File: config.mk
export PLATFORM = asap7
export DESIGN_NAME = addsub_serial
export DESIGN_NICKNAME = d
export VERILOG_FILES = /design/src/rtl/addsub_pkg.sv /design/src/rtl/chunk_adder.sv /design/src/rtl/addsub_serial.sv
export SDC_FILE = /design/constraint.sdc
export NUM_CORES = 1
export LEC_CHECK = 0
export BUFFER_PORTS_ARGS = -buffer_cell BUFx2_ASAP7_75t_R
export CAP_MARGIN = 20
export CORE_MARGIN = 1
export CORE_UTILIZATION = 50
export CORNER = WC
export DETAILED_ROUTE_END_ITERATION = 7
export PLACE_DENSITY = 0.73
export RECOVER_POWER = 100
export SETUP_SLACK_MARGIN = 5.0
export SYNTH_ARGS = -nofsm -noshare
export SYNTH_HDL_FRONTEND = slang
export SYNTH_SLANG_ARGS = --single-unit
File: constraint.sdc
# times in ps, capacitances in fF
create_clock -name clk -period 1250 [get_ports clk]
set_clock_uncertainty 20 [all_clocks]
set_input_delay 250 -clock clk [delete_from_list [all_inputs] [get_ports clk]]
set_output_delay 250 -clock clk [all_outputs]
set_load 5 [all_outputs]
File: src/rtl/addsub_pkg.sv
// Shared types for the chunk-serial add/subtract datapath.
// Latency: n/a (types, constants and a width helper only).
// Backpressure: n/a.
package addsub_pkg;

    typedef enum logic [1:0] {
        IDLE = 2'd0,
        CALC = 2'd1,
        FIX  = 2'd2,
        DONE = 2'd3
    } state_t;

    localparam logic OP_ADD = 1'b0;
    localparam logic OP_SUB = 1'b1;

    // Chunk index width; a single-chunk configuration still needs one bit.
    function automatic int unsigned idx_width(input int unsigned n);
        return (n > 1) ? $clog2(n) : 1;
    endfunction

endpackage

File: src/rtl/chunk_adder.sv
// CHUNK-bit ripple of full adders, shared by the add/subtract and negate passes.
// Latency: purely combinational.
// Backpressure: none; the caller sequences chunks.
module chunk_adder #(
    parameter int CHUNK = 4
) (
    input  logic [CHUNK-1:0] x,
    input  logic [CHUNK-1:0] y,
    input  logic             cin,
    output logic [CHUNK-1:0] sum,
    output logic             cout,
    output logic             cmsb
);

    logic [CHUNK:0] c;

    assign c[0] = cin;

    for (genvar i = 0; i < CHUNK; i++) begin : g_fa
        assign sum[i]  = x[i] ^ y[i] ^ c[i];
        assign c[i+1]  = (x[i] & y[i]) | (x[i] & c[i]) | (y[i] & c[i]);
    end

    assign cout = c[CHUNK];
    // Carry into the top bit; XOR with cout gives signed overflow on the last chunk.
    assign cmsb = c[CHUNK-1];

endmodule

File: src/rtl/addsub_serial.sv
// Chunk-serial two's-complement add/subtract with carry/ovf flags; ADDSUB_SERIAL_ABS_EN adds |a-b| output.
// Latency: NCH+1 cycles from accept to out_valid (2*NCH+1 when a negative difference is negated).
// Backpressure: in_ready only in IDLE; result/flags held stable in DONE until out_ready.
module addsub_serial
    import addsub_pkg::*;
#(
    parameter int WIDTH = 16,
    parameter int CHUNK = 4
) (
    input  logic             clk,
    input  logic             rst_n,
    input  logic             in_valid,
    output logic             in_ready,
    input  logic             op,
    input  logic [WIDTH-1:0] a,
    input  logic [WIDTH-1:0] b,
    output logic             out_valid,
    input  logic             out_ready,
    output logic [WIDTH-1:0] result,
    output logic             carry,
    output logic             ovf,
    output logic             neg
);

    localparam int NCH   = WIDTH / CHUNK;
    localparam int IDX_W = int'(idx_width(NCH));
    localparam logic [IDX_W-1:0] LAST_IDX = IDX_W'(NCH - 1);

    if (CHUNK < 1 || WIDTH < CHUNK || (WIDTH % CHUNK) != 0) begin : g_cfg_err
        $error("addsub_serial: WIDTH must be a non-zero multiple of CHUNK");
    end

    state_t           state_q, state_d;
    logic [WIDTH-1:0] a_q, b_q, res_q;
    logic             cin_q, carry_q, ovf_q;
    logic [IDX_W-1:0] idx_q;

    logic [CHUNK-1:0] cx, cy, csum;
    logic             cout, cmsb;
    logic             last;
    logic             fix_go;

    assign last = (idx_q == LAST_IDX);

`ifdef ADDSUB_SERIAL_ABS_EN
    logic op_q, neg_q;
    // Negative difference: subtract that produced a borrow on the final chunk.
    assign fix_go = op_q & ~cout;
    assign neg    = neg_q;
`else
    assign fix_go = 1'b0;
    assign neg    = 1'b0;
`endif

    // Chunk operand select: operands during CALC, inverted result (+cin) during FIX.
    always_comb begin
        cx = a_q[idx_q*CHUNK +: CHUNK];
        cy = b_q[idx_q*CHUNK +: CHUNK];
        if (state_q == FIX) begin
            cx = ~res_q[idx_q*CHUNK +: CHUNK];
            cy = '0;
        end
    end

    chunk_adder #(.CHUNK(CHUNK)) u_chunk_adder (
        .x    (cx),
        .y    (cy),
        .cin  (cin_q),
        .sum  (csum),
        .cout (cout),
        .cmsb (cmsb)
    );

    // State register.
    always_ff @(posedge clk or negedge rst_n) begin
        if (!rst_n) state_q <= IDLE;
        else        state_q <= state_d;
    end

    // Next-state logic.
    always_comb begin
        state_d = state_q;
        case (state_q)
            IDLE: if (in_valid)  state_d = CALC;
            CALC: if (last)      state_d = fix_go ? FIX : DONE;
            FIX:  if (last)      state_d = DONE;
            DONE: if (out_ready) state_d = IDLE;
            default:             state_d = IDLE;
        endcase
    end

    // Handshake outputs decoded from state.
    always_comb begin
        in_ready  = (state_q == IDLE);
        out_valid = (state_q == DONE);
    end

    // Operand capture, chunk write-back, carry chain and flag registers.
    always_ff @(posedge clk or negedge rst_n) begin
        if (!rst_n) begin
            a_q     <= '0;
            b_q     <= '0;
            res_q   <= '0;
            cin_q   <= 1'b0;
            carry_q <= 1'b0;
            ovf_q   <= 1'b0;
            idx_q   <= '0;
`ifdef ADDSUB_SERIAL_ABS_EN
            op_q    <= 1'b0;
            neg_q   <= 1'b0;
`endif
        end else begin
            case (state_q)
                IDLE: begin
                    if (in_valid) begin
                        a_q   <= a;
                        // Subtract as a + ~b + 1; the +1 enters as the first carry-in.
                        b_q   <= (op == OP_SUB) ? ~b : b;
                        cin_q <= op;
                        idx_q <= '0;
`ifdef ADDSUB_SERIAL_ABS_EN
                        op_q  <= op;
                        neg_q <= 1'b0;
`endif
                    end
                end
                CALC: begin
                    res_q[idx_q*CHUNK +: CHUNK] <= csum;
                    cin_q <= cout;
                    idx_q <= idx_q + 1'b1;
                    if (last) begin
                        carry_q <= cout;
                        ovf_q   <= cmsb ^ cout;
                        idx_q   <= '0;
`ifdef ADDSUB_SERIAL_ABS_EN
                        if (fix_go) begin
                            cin_q <= 1'b1;
                            neg_q <= 1'b1;
                        end
`endif
                    end
                end
`ifdef ADDSUB_SERIAL_ABS_EN
                FIX: begin
                    res_q[idx_q*CHUNK +: CHUNK] <= csum;
                    cin_q <= cout;
                    idx_q <= last ? '0 : idx_q + 1'b1;
                end
`endif
                default: ;
            endcase
        end
    end

    assign result = res_q;
    assign carry  = carry_q;
    assign ovf    = ovf_q;

endmodule

* After elaboration in Yosys (flattened, before gate mapping)
Index checks and enable logic that the tools add are counted.
Word-level totals: flip-flop bits (word level) 55, bits in latches 0, RAM bits 0, ROM bits 0, output and inout port bits 21, memories kept 0
Cells by class: $add $sub $neg 2, multipliers 0, div/mod/pow operators 0, order comparisons 0, eq/ne operators 7, shift operators 5, muxes and demuxes 13, bitwise operators 31, reduce and logical (&&, ||, !) cells 7
Operator list (number):
- 16-bit by 5-bit indexed part select with 4-bit output | 3
- 4-bit negation with 34-bit output | 1
- 4-bit by 34-bit variable shift with 16-bit output, first input constant | 1
- 4-bit by 34-bit indexed part select with 16-bit output | 1
- 16-bit bitwise mux | 1
- 16-bit two-way mux | 1
- 16-bit inverter | 1
- 1-bit bitwise AND | 12
- 2-bit two-way mux | 5
- 1-bit XOR | 9
- 4-bit two-way mux | 2
- 1-bit bitwise OR | 8
- 2-bit equality test, second input constant | 3
- 2-bit case mux with 3 select lines | 1
- 2-bit AND reduction | 3
- 2-bit by 1-bit != test with 1-bit output, second input constant | 2
- 4-bit inverter | 1
- 2-bit case mux with 2 select lines | 1
- 3-bit AND reduction | 1
- 2-bit by 1-bit adder with 2-bit output, second input constant | 1
- 2-bit by 1-bit equality test with 1-bit output, second input constant | 1
- 2-bit logical NOT | 1
- 2-bit != test, second input constant | 1
- 1-bit case mux with 2 select lines | 1
- 3 further kinds | 3

* Depth between registers and ports, before layout
Gate-level depths: netlist (run 1).
depth after elaboration 16, depth in mapped cells 13, gate-level depth less buffers 12

* Cells and area by module
A second synthesis (run 1) with hierarchy kept.
Unflattened totals: cells, all modules 327, area, all modules 46.714 um^2
Modules (own cells, without submodules):
- addsub_serial | times used 1, cells each 315, area an instance 45.315 um^2, sequential area each 20.849 um^2
- chunk_adder | times used 1, cells each 12, area an instance 1.400 um^2, sequential area each 0.000 um^2

* Least setup slack after synthesis (run 1)
No wires, ideal clock.
path type register to register, start point reg idx_q[0], end point reg res_q[11], in the netlist result[11], setup time 34.1 ps, arrival 646.0 ps, data required time 1195.9 ps, slack 549.9 ps, cell stages (with the launch flop) 13, buffers on the path 2, period minus slack after synthesis 700.1 ps, cell sequence DFFASRHQNx1 > BUFx3 > BUFx3 > NAND2x1 > OA211x2 > OA21x2 > FAx1 > FAx1 > INVx1 > FAx1 > FAx1 > INVx1 > OA21x2
On the way: cells in the longest elaborated chain, start to end 15
Ends and longest elaborated chain:
- start, declared | RTL line addsub_serial.sv:36 | logic [IDX_W-1:0] idx_q;
- start signal, assigned | RTL line addsub_serial.sv:130 | idx_q <= idx_q + 1'b1;
- 16-bit by 5-bit indexed part select with 4-bit output | RTL line addsub_serial.sv:60 | cx = ~res_q[idx_q*CHUNK +: CHUNK];
- 4-bit inverter | RTL line addsub_serial.sv:60
- 4-bit two-way mux | RTL line addsub_serial.sv:59 | if (state_q == FIX) begin
- 1-bit bitwise AND | RTL line chunk_adder.sv:21 | assign c[i+1] = (x[i] & y[i]) | (x[i] & c[i]) | (y[i] & c[i]);
- 1-bit bitwise OR (2 in a row) | RTL line chunk_adder.sv:21
- 1-bit bitwise AND | RTL line chunk_adder.sv:21
- 1-bit bitwise OR (2 in a row) | RTL line chunk_adder.sv:21
- 1-bit bitwise AND | RTL line chunk_adder.sv:21
- 1-bit bitwise OR (2 in a row) | RTL line chunk_adder.sv:21
- 1-bit XOR | RTL line chunk_adder.sv:20 | assign sum[i] = x[i] ^ y[i] ^ c[i];
- 4-bit by 34-bit indexed part select with 16-bit output | RTL line addsub_serial.sv:128 | res_q[idx_q*CHUNK +: CHUNK] <= csum;
- 16-bit bitwise mux * | RTL line addsub_serial.sv:128
- end signal, assigned by index | RTL line addsub_serial.sv:128
- end, declared | RTL line addsub_serial.sv:34 | logic [WIDTH-1:0] a_q, b_q, res_q;
Every way passes the cells marked *; elsewhere a longest branch is shown, timed or not. A chain may end at the register's enable or synchronous reset.

* Final worst setup path (run 1)
start point reg idx_q[0], end point reg res_q[7], in the netlist result[7]
The elaborated chain is that of the path after synthesis.

==> results of run 1 <==
[cells in the mapped netlist (all sizes together)]
| cell | number | area share |
|---|---|---|
| XOR2 | 9 | 0.031 |
| XNOR2 | 8 | 0.028 |
| NAND2 | 50 | 0.096 |
| OA21 | 37 | 0.082 |
| TIEHI | 1 | 0.00095 |
| AO32 | 3 | 0.0076 |
| AO22 | 2 | 0.0057 |
| AND2 | 15 | 0.029 |
| OA211 | 9 | 0.023 |
| AND3 | 6 | 0.011 |
| INV | 37 | 0.036 |
| AOI21 | 3 | 0.0076 |
| TIELO | 1 | 0.00095 |
| AO221 | 2 | 0.0063 |
| DFFASRHQN | 55 | 0.45 |
| AO21 | 31 | 0.059 |
| OR4 | 3 | 0.0067 |
| FA | 4 | 0.018 |
| AND4 | 1 | 0.0022 |
| BUF | 21 | 0.040 |
| OAI21 | 4 | 0.010 |
| NOR2 | 19 | 0.036 |
| AOI211 | 1 | 0.0038 |
| AOI221 | 1 | 0.0044 |
[cell type report]
cell class / count / area share
clock buffers: 7 / 0.0139
clock inverters: 1 / 0.00136
inverters: 37 / 0.0310
multi-input cells: 208 / 0.401
flip-flops and latches: 55 / 0.389
well taps: 70 / 0.0381
tie cells: 56 / 0.0457
repair buffers: 59 / 0.0803
[metal layers]
metal  track usage  wire length [µm]  vias to the layer above
M7               0                 0                        -
M6               0                 0                        0
M5          0.0231                31                        0
M4          0.0244                63                       31
M3           0.141               375                      157
M2           0.187               326                     1624
M1               -                 -                     1173
[final timing paths]
check,to,cells past startpoint,from,slack [ps]
setup / recovery,result[7],11,idx_q[0],350
hold / removal,ovf,2,ovf,80
setup reg to reg,result[7],11,idx_q[0],350
hold reg to reg,ovf,2,ovf,80
max in group asynchronous,b_q[2],2,rst_n,862
min in group asynchronous,result[5],1,rst_n,161
[where the power goes]
| group | switching, W | internal, W | total (W) | leakage [nW] |
|---|---|---|---|---|
| registers | 0.0000200 | 0.0000722 | 0.0000923 | 139 |
| clock network | 0.0000123 | 0.00000829 | 0.0000207 | 13.3 |
| logic | 0.0000833 | 0.0000781 | 0.000162 | 290 |
[cell families (layout without fill, tap and decap cells)]
group	count (synthesis)	after routing	share of synthesized area
AOI/OAI and AO/OA	93	93	0.210
xor gates and xnor gates	17	17	0.0593
adders and majority gates	4	4	0.0178
buffers and inverters	58	104	0.0764
DFF	55	55	0.454
other	2	56	0.00190
and+or+nand+nor	94	94	0.181
[critical path: stages (launching register included)]
cell,delay (ps)
DFFASRHQNx1_ASAP7_75t_R,184
INVx1_ASAP7_75t_R,137
AO21x1_ASAP7_75t_R,61
AO32x1_ASAP7_75t_R,45
AO221x1_ASAP7_75t_R,53
FAx1_ASAP7_75t_R,49
FAx1_ASAP7_75t_R,45
INVx1_ASAP7_75t_R,29
FAx1_ASAP7_75t_R,47
FAx1_ASAP7_75t_R,120
INVx1_ASAP7_75t_R,40
OA21x2_ASAP7_75t_R,41
[state kept, by name, summed over array words and instances (netlist names)]
register  cells
result       16
cin_q         1
state_q       2
carry         1
idx_q         2
b_q          16
ovf           1
a_q          16
[through the flow]
stage	setup WS, ps	instance area (µm²)	util	hold WS, ps
final	350	53.6	0.593	79.8
after global routing	310	53.6	0.593	82.3
after CTS	352	53.7	0.594	80.1
after detailed placement	365	52.8	0.585	83.0
after global placement	378	52.8	0.585	82.5
after floorplan	550	48.3	-	78.8
==> results.txt, run 1 <==
Status: finished, violations left
Violated checks: max-slew violations
Number of design rule violations left after detail routing: 0
Max IR drop VDD: 1.91 mV
Worst slew pin tran: 323 ps
Sum of negative setup slack: 0 ps
Combined flip-flop and latch cell area: 20.8 µm²
Most common library cell in the layout ignoring fill and taps: BUFx2_ASAP7_75t_R
CTS resizes: 0
Path type of the worst setup path: flip-flop to flip-flop
Clock insertion delay at the later pin of the skew report: 88 ps
Ports placed on the boundary: 58
Area of the mapped netlist: 46.0 µm²
Sequential share of the synthesized area: 0.454
Critical path fanouts, max: 18
Synth unique cells: 28
Footprint of the multi-input gates: 21.5 µm²
Num Clock Sinks: 55
Placed Cells incl. Taps: 485
Max clock buf depth: 2
Mean post-synth cell area: 0.142 µm²
Maximum achievable frequency: 1110 MHz
Die Area: 134 µm²
Total inserted antenna cells: 0
Ratio of cells with drive above 1 in the final layout: 0.345
Initial Util: 0.509
Period utilization: 0.720
Total setup violations reported at the end of the flow: 0
Number of synthesized register bits: 55
Clock tree from TritonCTS: built
Number of nets at the end of the flow: 463
First-pass GRT wire length: 1340 µm
Count of TritonRoute iterations in the first routing pass: 4
Total power per unit cell area: 5130 nW/µm²
Number of CTS-inserted buffers: 5
Number of hold violations in the final report: 0
Number of fill cells: 538
Maximum number of pins on one net before global-route repair: 47
Number of cell rows: 35
Post-route antenna net violation count: 0
Clock slew at reported path FFs: 74 ps
Element type at the critical path end: flip-flop
Class of the most critical hold timing path: flip-flop to flip-flop
Die boundary height: 11.6 µm
Required time reported for the critical path endpoint: 1293 ps
Leftover overflow at the end of global routing: 0
Number of hold buffers added after CTS: 0
Number of H-tree branching levels: 2
Buffer cell driving the clock tree root: BUFx2_ASAP7_75t_R
Post-layout min period: 900 ps
Endpoint arrival time on the critical path: 943 ps
Overall die width: 11.6 µm
Count of yosys warnings during synthesis: 1
Most frequent cells in the layout: 64 x BUFx2_ASAP7_75t_R, 55 x DFFASRHQNx1_ASAP7_75t_R, 55 x TIEHIx1_ASAP7_75t_R
Total routing usage reported by global routing: 0.0759
Weighted congestion at the end of routability-driven global placement: 0.587
Static Leakage: 442 nW
Pins over their slew limit: 19
Non-filler instance count after layout: 493
Count of max-cap constraint violations: 0
Final routed wire length divided by cell count: 1.61 µm
Post-CTS setup repair buffer count: 0
Setup crit start kind: flip-flop
Post-detailed-routing wire length: 796 µm
Power, Total: 0.000275 W
Number of global-route vias before repair: 2826
Port Buffer Count: 56
DRC violation total after the first TritonRoute iteration: 90
Max_slew headroom: -0.00805
Synthesized instance count: 323
Unrepaired setup endpoints after global routing: no
Relative area change from synthesis to final layout: 16.6%
Std-Cell Core Area: 90.3 µm²
Avg Vias per Cell: 6.05
Total via count in the routed design: 2985
Final HPWL DP: 616 µm
(Power assumes the default switching activity.)
==> run 2, diff against run 1 <==
==> constraint.sdc (replaced) <==
# times in ps, capacitances in fF
create_clock -name clk -period 830 [get_ports clk]
set_clock_uncertainty 20 [all_clocks]
set_input_delay 166 -clock clk [delete_from_list [all_inputs] [get_ports clk]]
set_output_delay 166 -clock clk [all_outputs]
set_load 5 [all_outputs]
==> run 2 against run 1 <==
  * The run now ends clean
  * Combinational power increased by 56%
  * Via count grew 3.0%
  * Setup slack worse by 300 ps
  * Largest cell class unchanged
  * Largest power group unchanged
==> results.txt, run 2 (synthesis gave the netlist of run 1 again) <==
Status: finished, final reports clean (was finished, violations left)
Number of hold violations in the final report: 0 (unchanged)
Num Clock Sinks: 55 (unchanged)
Count of max-cap constraint violations: 0 (unchanged)
Maximum achievable frequency: 1280 MHz (was 1110 MHz)
Total setup violations reported at the end of the flow: 0 (unchanged)
Launch point of the worst path: idx_q[0] (unchanged)
Most frequent cells in the layout: 69 x BUFx2_ASAP7_75t_R, 55 x DFFASRHQNx1_ASAP7_75t_R, 55 x TIEHIx1_ASAP7_75t_R (was 64 x BUFx2_ASAP7_75t_R, 55 x DFFASRHQNx1_ASAP7_75t_R, 55 x TIEHIx1_ASAP7_75t_R)
Critical Path Max Stage Delay: 120 ps (was 184 ps)
Clock insertion delay at the later pin of the skew report: 89 ps (was 88 ps)
Port Buffer Count: 56 (unchanged)
Buffer cell driving the clock tree root: BUFx2_ASAP7_75t_R (unchanged)
Post-CTS setup repair buffer count: 0 (unchanged)
Count of TritonRoute iterations in the first routing pass: 2 (was 4)
Destination of the worst register-to-register timing path: result[15] (was result[7])
Final routed wire length divided by cell count: 1.61 µm (about the same)
Std-Cell Core Area: 90.3 µm² (unchanged)
Slowest cell on crit path: DFFASRHQNx1_ASAP7_75t_R (unchanged)
M2 Track Usage GR: 0.179 (was 0.187)
Unrepaired setup endpoints after global routing: no (unchanged)
CP cell instances: BUFx2 -> AND2x2 -> AO21x1 -> AO221x1 -> FAx1 -> FAx1 -> INVx1 -> FAx1 -> FAx1 -> INVx1 -> OA21x2 (was INVx1 -> AO21x1 -> AO32x1 -> AO221x1 -> FAx1 -> FAx1 -> INVx1 -> FAx1 -> FAx1 -> INVx1 -> OA21x2)
Number of hold buffers added after CTS: 0 (unchanged)
Static Leakage: 447 nW (was 442 nW)
Ports placed on the boundary: 58 (unchanged)
Total inserted antenna cells: 0 (unchanged)
Critical path fanouts, max: 29 (was 18)
Clock slew at reported path FFs: 76 ps (was 74 ps)
Beginning of the worst register-to-register path: idx_q[0] (unchanged)
Combined flip-flop and latch cell area: 20.8 µm² (unchanged)
Library cell appearing most often on the critical path: FAx1_ASAP7_75t_R (unchanged)
Top cell family by delay on the critical path: adder cells (unchanged)
First-pass GRT wire length: 1350 µm (was 1340 µm)
Total routing usage reported by global routing: 0.0760 (was 0.0759)
Busiest layer in global routing: M2 (unchanged)
Final WS setup: 50.5 ps (was 350 ps)
Setup crit start kind: flip-flop (unchanged)
Number of H-tree branching levels: 2 (unchanged)
Launch instance of the worst min-delay path: a[15] (was ovf)
Post-route antenna net violation count: 0 (unchanged)
Final HPWL DP: 634 µm (was 616 µm)
Number of cell rows: 35 (unchanged)
Avg Vias per Cell: 6.18 (was 6.05)
Number of design rule violations left after detail routing: 0 (unchanged)
Clock tree from TritonCTS: built (unchanged)
M3 layer wire length in the routed design: 383 µm (was 375 µm)
Crit path buffers/inverters: 3 (unchanged)
R2R Setup Slk: 51 ps (was 350 ps)
Weighted congestion at the end of routability-driven global placement: 0.632 (was 0.587)
Detailed-routed wire length on M4: 65 µm (was 63 µm)
Post-layout min period: 779 ps (was 900 ps)
Overall die width: 11.6 µm (unchanged)
Element type at the critical path end: flip-flop (unchanged)
Required time reported for the critical path endpoint: 874 ps (was 1293 ps)
Sum of negative setup slack: 0 ps (unchanged)
Global Route M4 Usage: 0.0232 (was 0.0244)
Endpoint arrival time on the critical path: 824 ps (was 943 ps)
Number of CTS-inserted buffers: 5 (unchanged)
Leftover overflow at the end of global routing: 0 (unchanged)
Number of logic stages on the critical path including buffering: 11 (unchanged)
Path type of the worst setup path: flip-flop to flip-flop (unchanged)
Most common library cell in the layout ignoring fill and taps: BUFx2_ASAP7_75t_R (unchanged)
Relative area change from synthesis to final layout: 17.3% (was 16.6%)
Period utilization: 0.939 (was 0.720)
Wl on M2: 320 µm (was 326 µm)
Class of the most critical hold timing path: input port to flip-flop (was flip-flop to flip-flop)
Post-detailed-routing wire length: 802 µm (was 796 µm)
Pins over their slew limit: 0 (was 19)
Maximum number of pins on one net before global-route repair: 35 (was 47)
Max_slew headroom: 0.256 (was -0.00805)
Number of nets at the end of the flow: 468 (was 463)
Max IR drop VDD: 3.11 mV (was 1.91 mV)
Number of global-route vias before repair: 2882 (was 2826)
Number of fill cells: 522 (was 538)
Global routing usage on M3: 0.148 (was 0.141)
Worst R2R Path Depth: 11 (unchanged)
Worst slew pin tran: 238 ps (was 323 ps)
Last element of the critical path: result[15] (was result[7])
Die boundary height: 11.6 µm (unchanged)
Ratio of cells with drive above 1 in the final layout: 0.353 (was 0.345)
DRC violation total after the first TritonRoute iteration: 41 (was 90)
Footprint of the multi-input gates: 21.5 µm² (unchanged)
Setup Slack @ Placement: 66.6 ps (was 365 ps)
Total via count in the routed design: 3076 (was 2985)
Max clock buf depth: 2 (unchanged)
CTS resizes: 0 (unchanged)
Initial Util: 0.509 (unchanged)
Total power per unit cell area: 7720 nW/µm² (was 5130 nW/µm²)
Die Area: 134 µm² (unchanged)
run 2: worst register-to-register path: cells and delay by family (launching register included):
family / cells / stage delay (ps)
DFF: 1 / 120
buffers and inverters: 3 / 161
AOI/OAI and AO/OA: 3 / 129
adders and majority gates: 4 / 261
and+or+nand+nor: 1 / 63
run 2: worst min-delay path by stage:
stage / end / cells after the start
after CTS: a_q[1] / 2
after detailed placement: ovf / 2
after floorplan: a_q[5] / 2
after global placement: a_q[13] / 2
final: a_q[15] / 2
after global routing: a_q[15] / 2
run 2: area by class of cell:
| cell class | instances | share of cell area |
|---|---|---|
| well taps | 70 | 0.0378 |
| multi-input cells | 208 | 0.398 |
| flip-flops and latches | 55 | 0.386 |
| repair buffers | 64 | 0.0865 |
| tie cells | 56 | 0.0454 |
| clock inverters | 1 | 0.00135 |
| clock buffers | 7 | 0.0138 |
| inverters | 37 | 0.0308 |
run 2: metal layers:
layer | vias to the layer above | part of all wire
M7 | - | 0
M6 | 0 | 0
M5 | 0 | 0.039
M4 | 29 | 0.081
M3 | 168 | 0.48
M2 | 1696 | 0.40
M1 | 1183 | -
run 2: through the flow:
| step | power [W] | area [µm²] | hold slack [ps] | instances | utilization |
|---|---|---|---|---|---|
| floorplan | 0.000353 | 48.3 | 78.8 | 377 | - |
| global placement | 0.000385 | 53.2 | 82.5 | 490 | 0.589 |
| detailed placement | 0.000388 | 53.2 | 82.2 | 490 | 0.589 |
| CTS | 0.000418 | 54.0 | 70.0 | 498 | 0.598 |
| global route | 0.000434 | 53.9 | 63.6 | 498 | 0.597 |
| finish | 0.000417 | 53.9 | 70.7 | 498 | 0.597 |
run 2: where the power goes:
group	switching, W	internal [W]
clock network	0.0000188	0.0000125
registers	0.0000247	0.000109
logic	0.000133	0.000119
==> run 3, diff against run 2 <==
--- a/config.mk
+++ b/config.mk
@@ -11,7 +11,7 @@
 export CORE_UTILIZATION = 50
 export CORNER = WC
 export DETAILED_ROUTE_END_ITERATION = 7
-export PLACE_DENSITY = 0.73
+export PLACE_DENSITY_LB_ADDON = 0.05
 export RECOVER_POWER = 100
 export SETUP_SLACK_MARGIN = 5.0
 export SYNTH_ARGS = -nofsm -noshare
==> run 3 against run 2 <==
  * Routed wire length up 4.1%
  * Sequential share of layout area up 0.12 points
  * Clock power down 19%
  * Global-route usage up 0.29 points
  * Largest cell class unchanged
==> results.txt, run 3 (synthesis gave the netlist of run 1 again) <==
Num Clock Sinks: 55 (unchanged)
Std-Cell Core Area: 90.3 µm² (unchanged)
Port Buffer Count: 56 (unchanged)
Number of cell rows: 35 (unchanged)
Avg Vias per Cell: 6.15 (was 6.18)
Placed Cells incl. Taps: 491 (was 490)
Number of hold buffers added after CTS: 0 (unchanged)
Required time reported for the critical path endpoint: 872 ps (was 874 ps)
Ratio of cells with drive above 1 in the final layout: 0.354 (was 0.353)
Total inserted antenna cells: 0 (unchanged)
Max clock buf depth: 2 (unchanged)
Critical Path Max Stage Delay: 120 ps (about the same)
Number of H-tree branching levels: 2 (unchanged)
Number of design rule violations left after detail routing: 0 (unchanged)
Number of CTS-inserted buffers: 5 (unchanged)
Most common library cell in the layout ignoring fill and taps: BUFx2_ASAP7_75t_R (unchanged)
Total setup violations reported at the end of the flow: 0 (unchanged)
Combined flip-flop and latch cell area: 20.8 µm² (unchanged)
Library cell appearing most often on the critical path: FAx1_ASAP7_75t_R (unchanged)
Initial Util: 0.509 (unchanged)
Weighted congestion at the end of routability-driven global placement: 0.609 (was 0.632)
Count of max-cap constraint violations: 0 (unchanged)
Relative area change from synthesis to final layout: 17.0% (was 17.3%)
Number of fill cells: 522 (unchanged)
Maximum number of pins on one net before global-route repair: 35 (unchanged)
Final HPWL DP: 660 µm (was 634 µm)
Post-route antenna net violation count: 0 (unchanged)
Number of hold violations in the final report: 0 (unchanged)
DRC violation total after the first TritonRoute iteration: 119 (was 41)
Pins over their slew limit: 0 (unchanged)
Overall die width: 11.6 µm (unchanged)
Buffer cell driving the clock tree root: BUFx2_ASAP7_75t_R (unchanged)
Total power per unit cell area: 7670 nW/µm² (was 7720 nW/µm²)
Period utilization: 0.915 (was 0.939)
Power, Total: 0.000412 W (was 0.000417 W)
Sum of negative setup slack: 0 ps (unchanged)
Count of TritonRoute iterations in the first routing pass: 4 (was 2)
Max_slew headroom: 0.256 (about the same)
Clock insertion delay at the later pin of the skew report: 88 ps (was 89 ps)
Post-layout min period: 760 ps (was 779 ps)
Die boundary height: 11.6 µm (unchanged)
Total via count in the routed design: 3069 (was 3076)
Number of logic stages on the critical path including buffering: 11 (unchanged)
Class of the most critical hold timing path: input port to flip-flop (unchanged)
Footprint of the multi-input gates: 21.5 µm² (unchanged)
Clock slew at reported path FFs: 74 ps (was 76 ps)
Post-detailed-routing wire length: 835 µm (was 802 µm)
Maximum achievable frequency: 1320 MHz (was 1280 MHz)
Worst R2R Path Depth: 11 (unchanged)
Final routed wire length divided by cell count: 1.67 µm (was 1.61 µm)
Top cell family by delay on the critical path: adder cells (unchanged)
Path type of the worst setup path: flip-flop to flip-flop (unchanged)
Setup crit start kind: flip-flop (unchanged)
Critical path fanouts, max: 25 (was 29)
Die Area: 134 µm² (unchanged)
Crit path buffers/inverters: 3 (unchanged)
Fin util: 0.595 (was 0.597)
Clock tree from TritonCTS: built (unchanged)
Total routing usage reported by global routing: 0.0789 (was 0.0760)
Ports placed on the boundary: 58 (unchanged)
Slowest cell on crit path: DFFASRHQNx1_ASAP7_75t_R (unchanged)
Number of nets at the end of the flow: 469 (was 468)
Endpoint arrival time on the critical path: 802 ps (was 824 ps)
Most frequent cells in the layout: 71 x BUFx2_ASAP7_75t_R, 55 x DFFASRHQNx1_ASAP7_75t_R, 55 x TIEHIx1_ASAP7_75t_R (was 69 x BUFx2_ASAP7_75t_R, 55 x DFFASRHQNx1_ASAP7_75t_R, 55 x TIEHIx1_ASAP7_75t_R)
Element type at the critical path end: flip-flop (unchanged)
CP cell instances: BUFx2 -> AND2x2 -> AO21x1 -> AO221x1 -> FAx1 -> FAx1 -> INVx1 -> FAx1 -> FAx1 -> INVx1 -> OA21x2 (unchanged)
First-pass GRT wire length: 1400 µm (was 1350 µm)
Worst slack on hold paths: 72.7 ps (was 70.7 ps)
Static Leakage: 443 nW (was 447 nW)
Non-filler instance count after layout: 499 (was 498)
Leftover overflow at the end of global routing: 0 (unchanged)
Post-CTS setup repair buffer count: 0 (unchanged)
Hold path cells: 2 (unchanged)
Number of global-route vias before repair: 2901 (was 2882)
CTS resizes: 0 (unchanged)
Status: finished, final reports clean (unchanged)
Max IR drop VDD: 2.43 mV (was 3.11 mV)
Worst slew pin tran: 238 ps (about the same)
Unrepaired setup endpoints after global routing: no (unchanged)
==> run 3: cell count changes in the layout (fill, tap and decap cells not counted), sizes merged <==
cell / before / now
INV: 38 / 39
==> run 3: final cells by class <==
cell class | instances | area share
inverters | 37 | 0.0309
clock inverters | 2 | 0.00271
well taps | 70 | 0.0380
repair buffers | 65 | 0.0881
flip-flops and latches | 55 | 0.388
clock buffers | 6 | 0.00813
tie cells | 56 | 0.0455
multi-input cells | 208 | 0.399
==> run 3: final timing paths <==
kind                               start        end  slack, ps
worst max register to register  idx_q[0]  result[7]         70
worst max-delay path            idx_q[0]  result[7]         70
min in group asynchronous          rst_n    b_q[10]         77
max in group asynchronous          rst_n  result[6]        524
worst min register to register    a_q[5]     a_q[5]         80
worst min-delay path                a[8]     a_q[8]         73
==> run 3: where the power goes <==
group	leakage (nW)	total, W	internal, W	switching, W
sequential	139	0.000134	0.000109	0.0000251
clock	7.78	0.0000254	0.00000670	0.0000187
combinational	296	0.000253	0.000119	0.000134
total	443	0.000412	0.000234	0.000178
==> run 3: through the flow <==
stage / area [µm²] / setup slack (ps)
6_report: 53.8 / 70.3
5_1_grt: 53.8 / 26.7
2_1_floorplan: 48.3 / 130
4_1_cts: 53.9 / 87.3
3_5_place_dp: 53.3 / 103
3_3_place_gp: 53.3 / 115
==> run 3: routing by layer <==
metal / vias to the layer above / wire, µm / track usage
M7: - / 0 / 0
M6: 0 / 0 / 0
M5: 0 / 29 / 0.0212
M4: 33 / 68 / 0.0273
M3: 163 / 403 / 0.151
M2: 1688 / 334 / 0.189
M1: 1185 / - / -
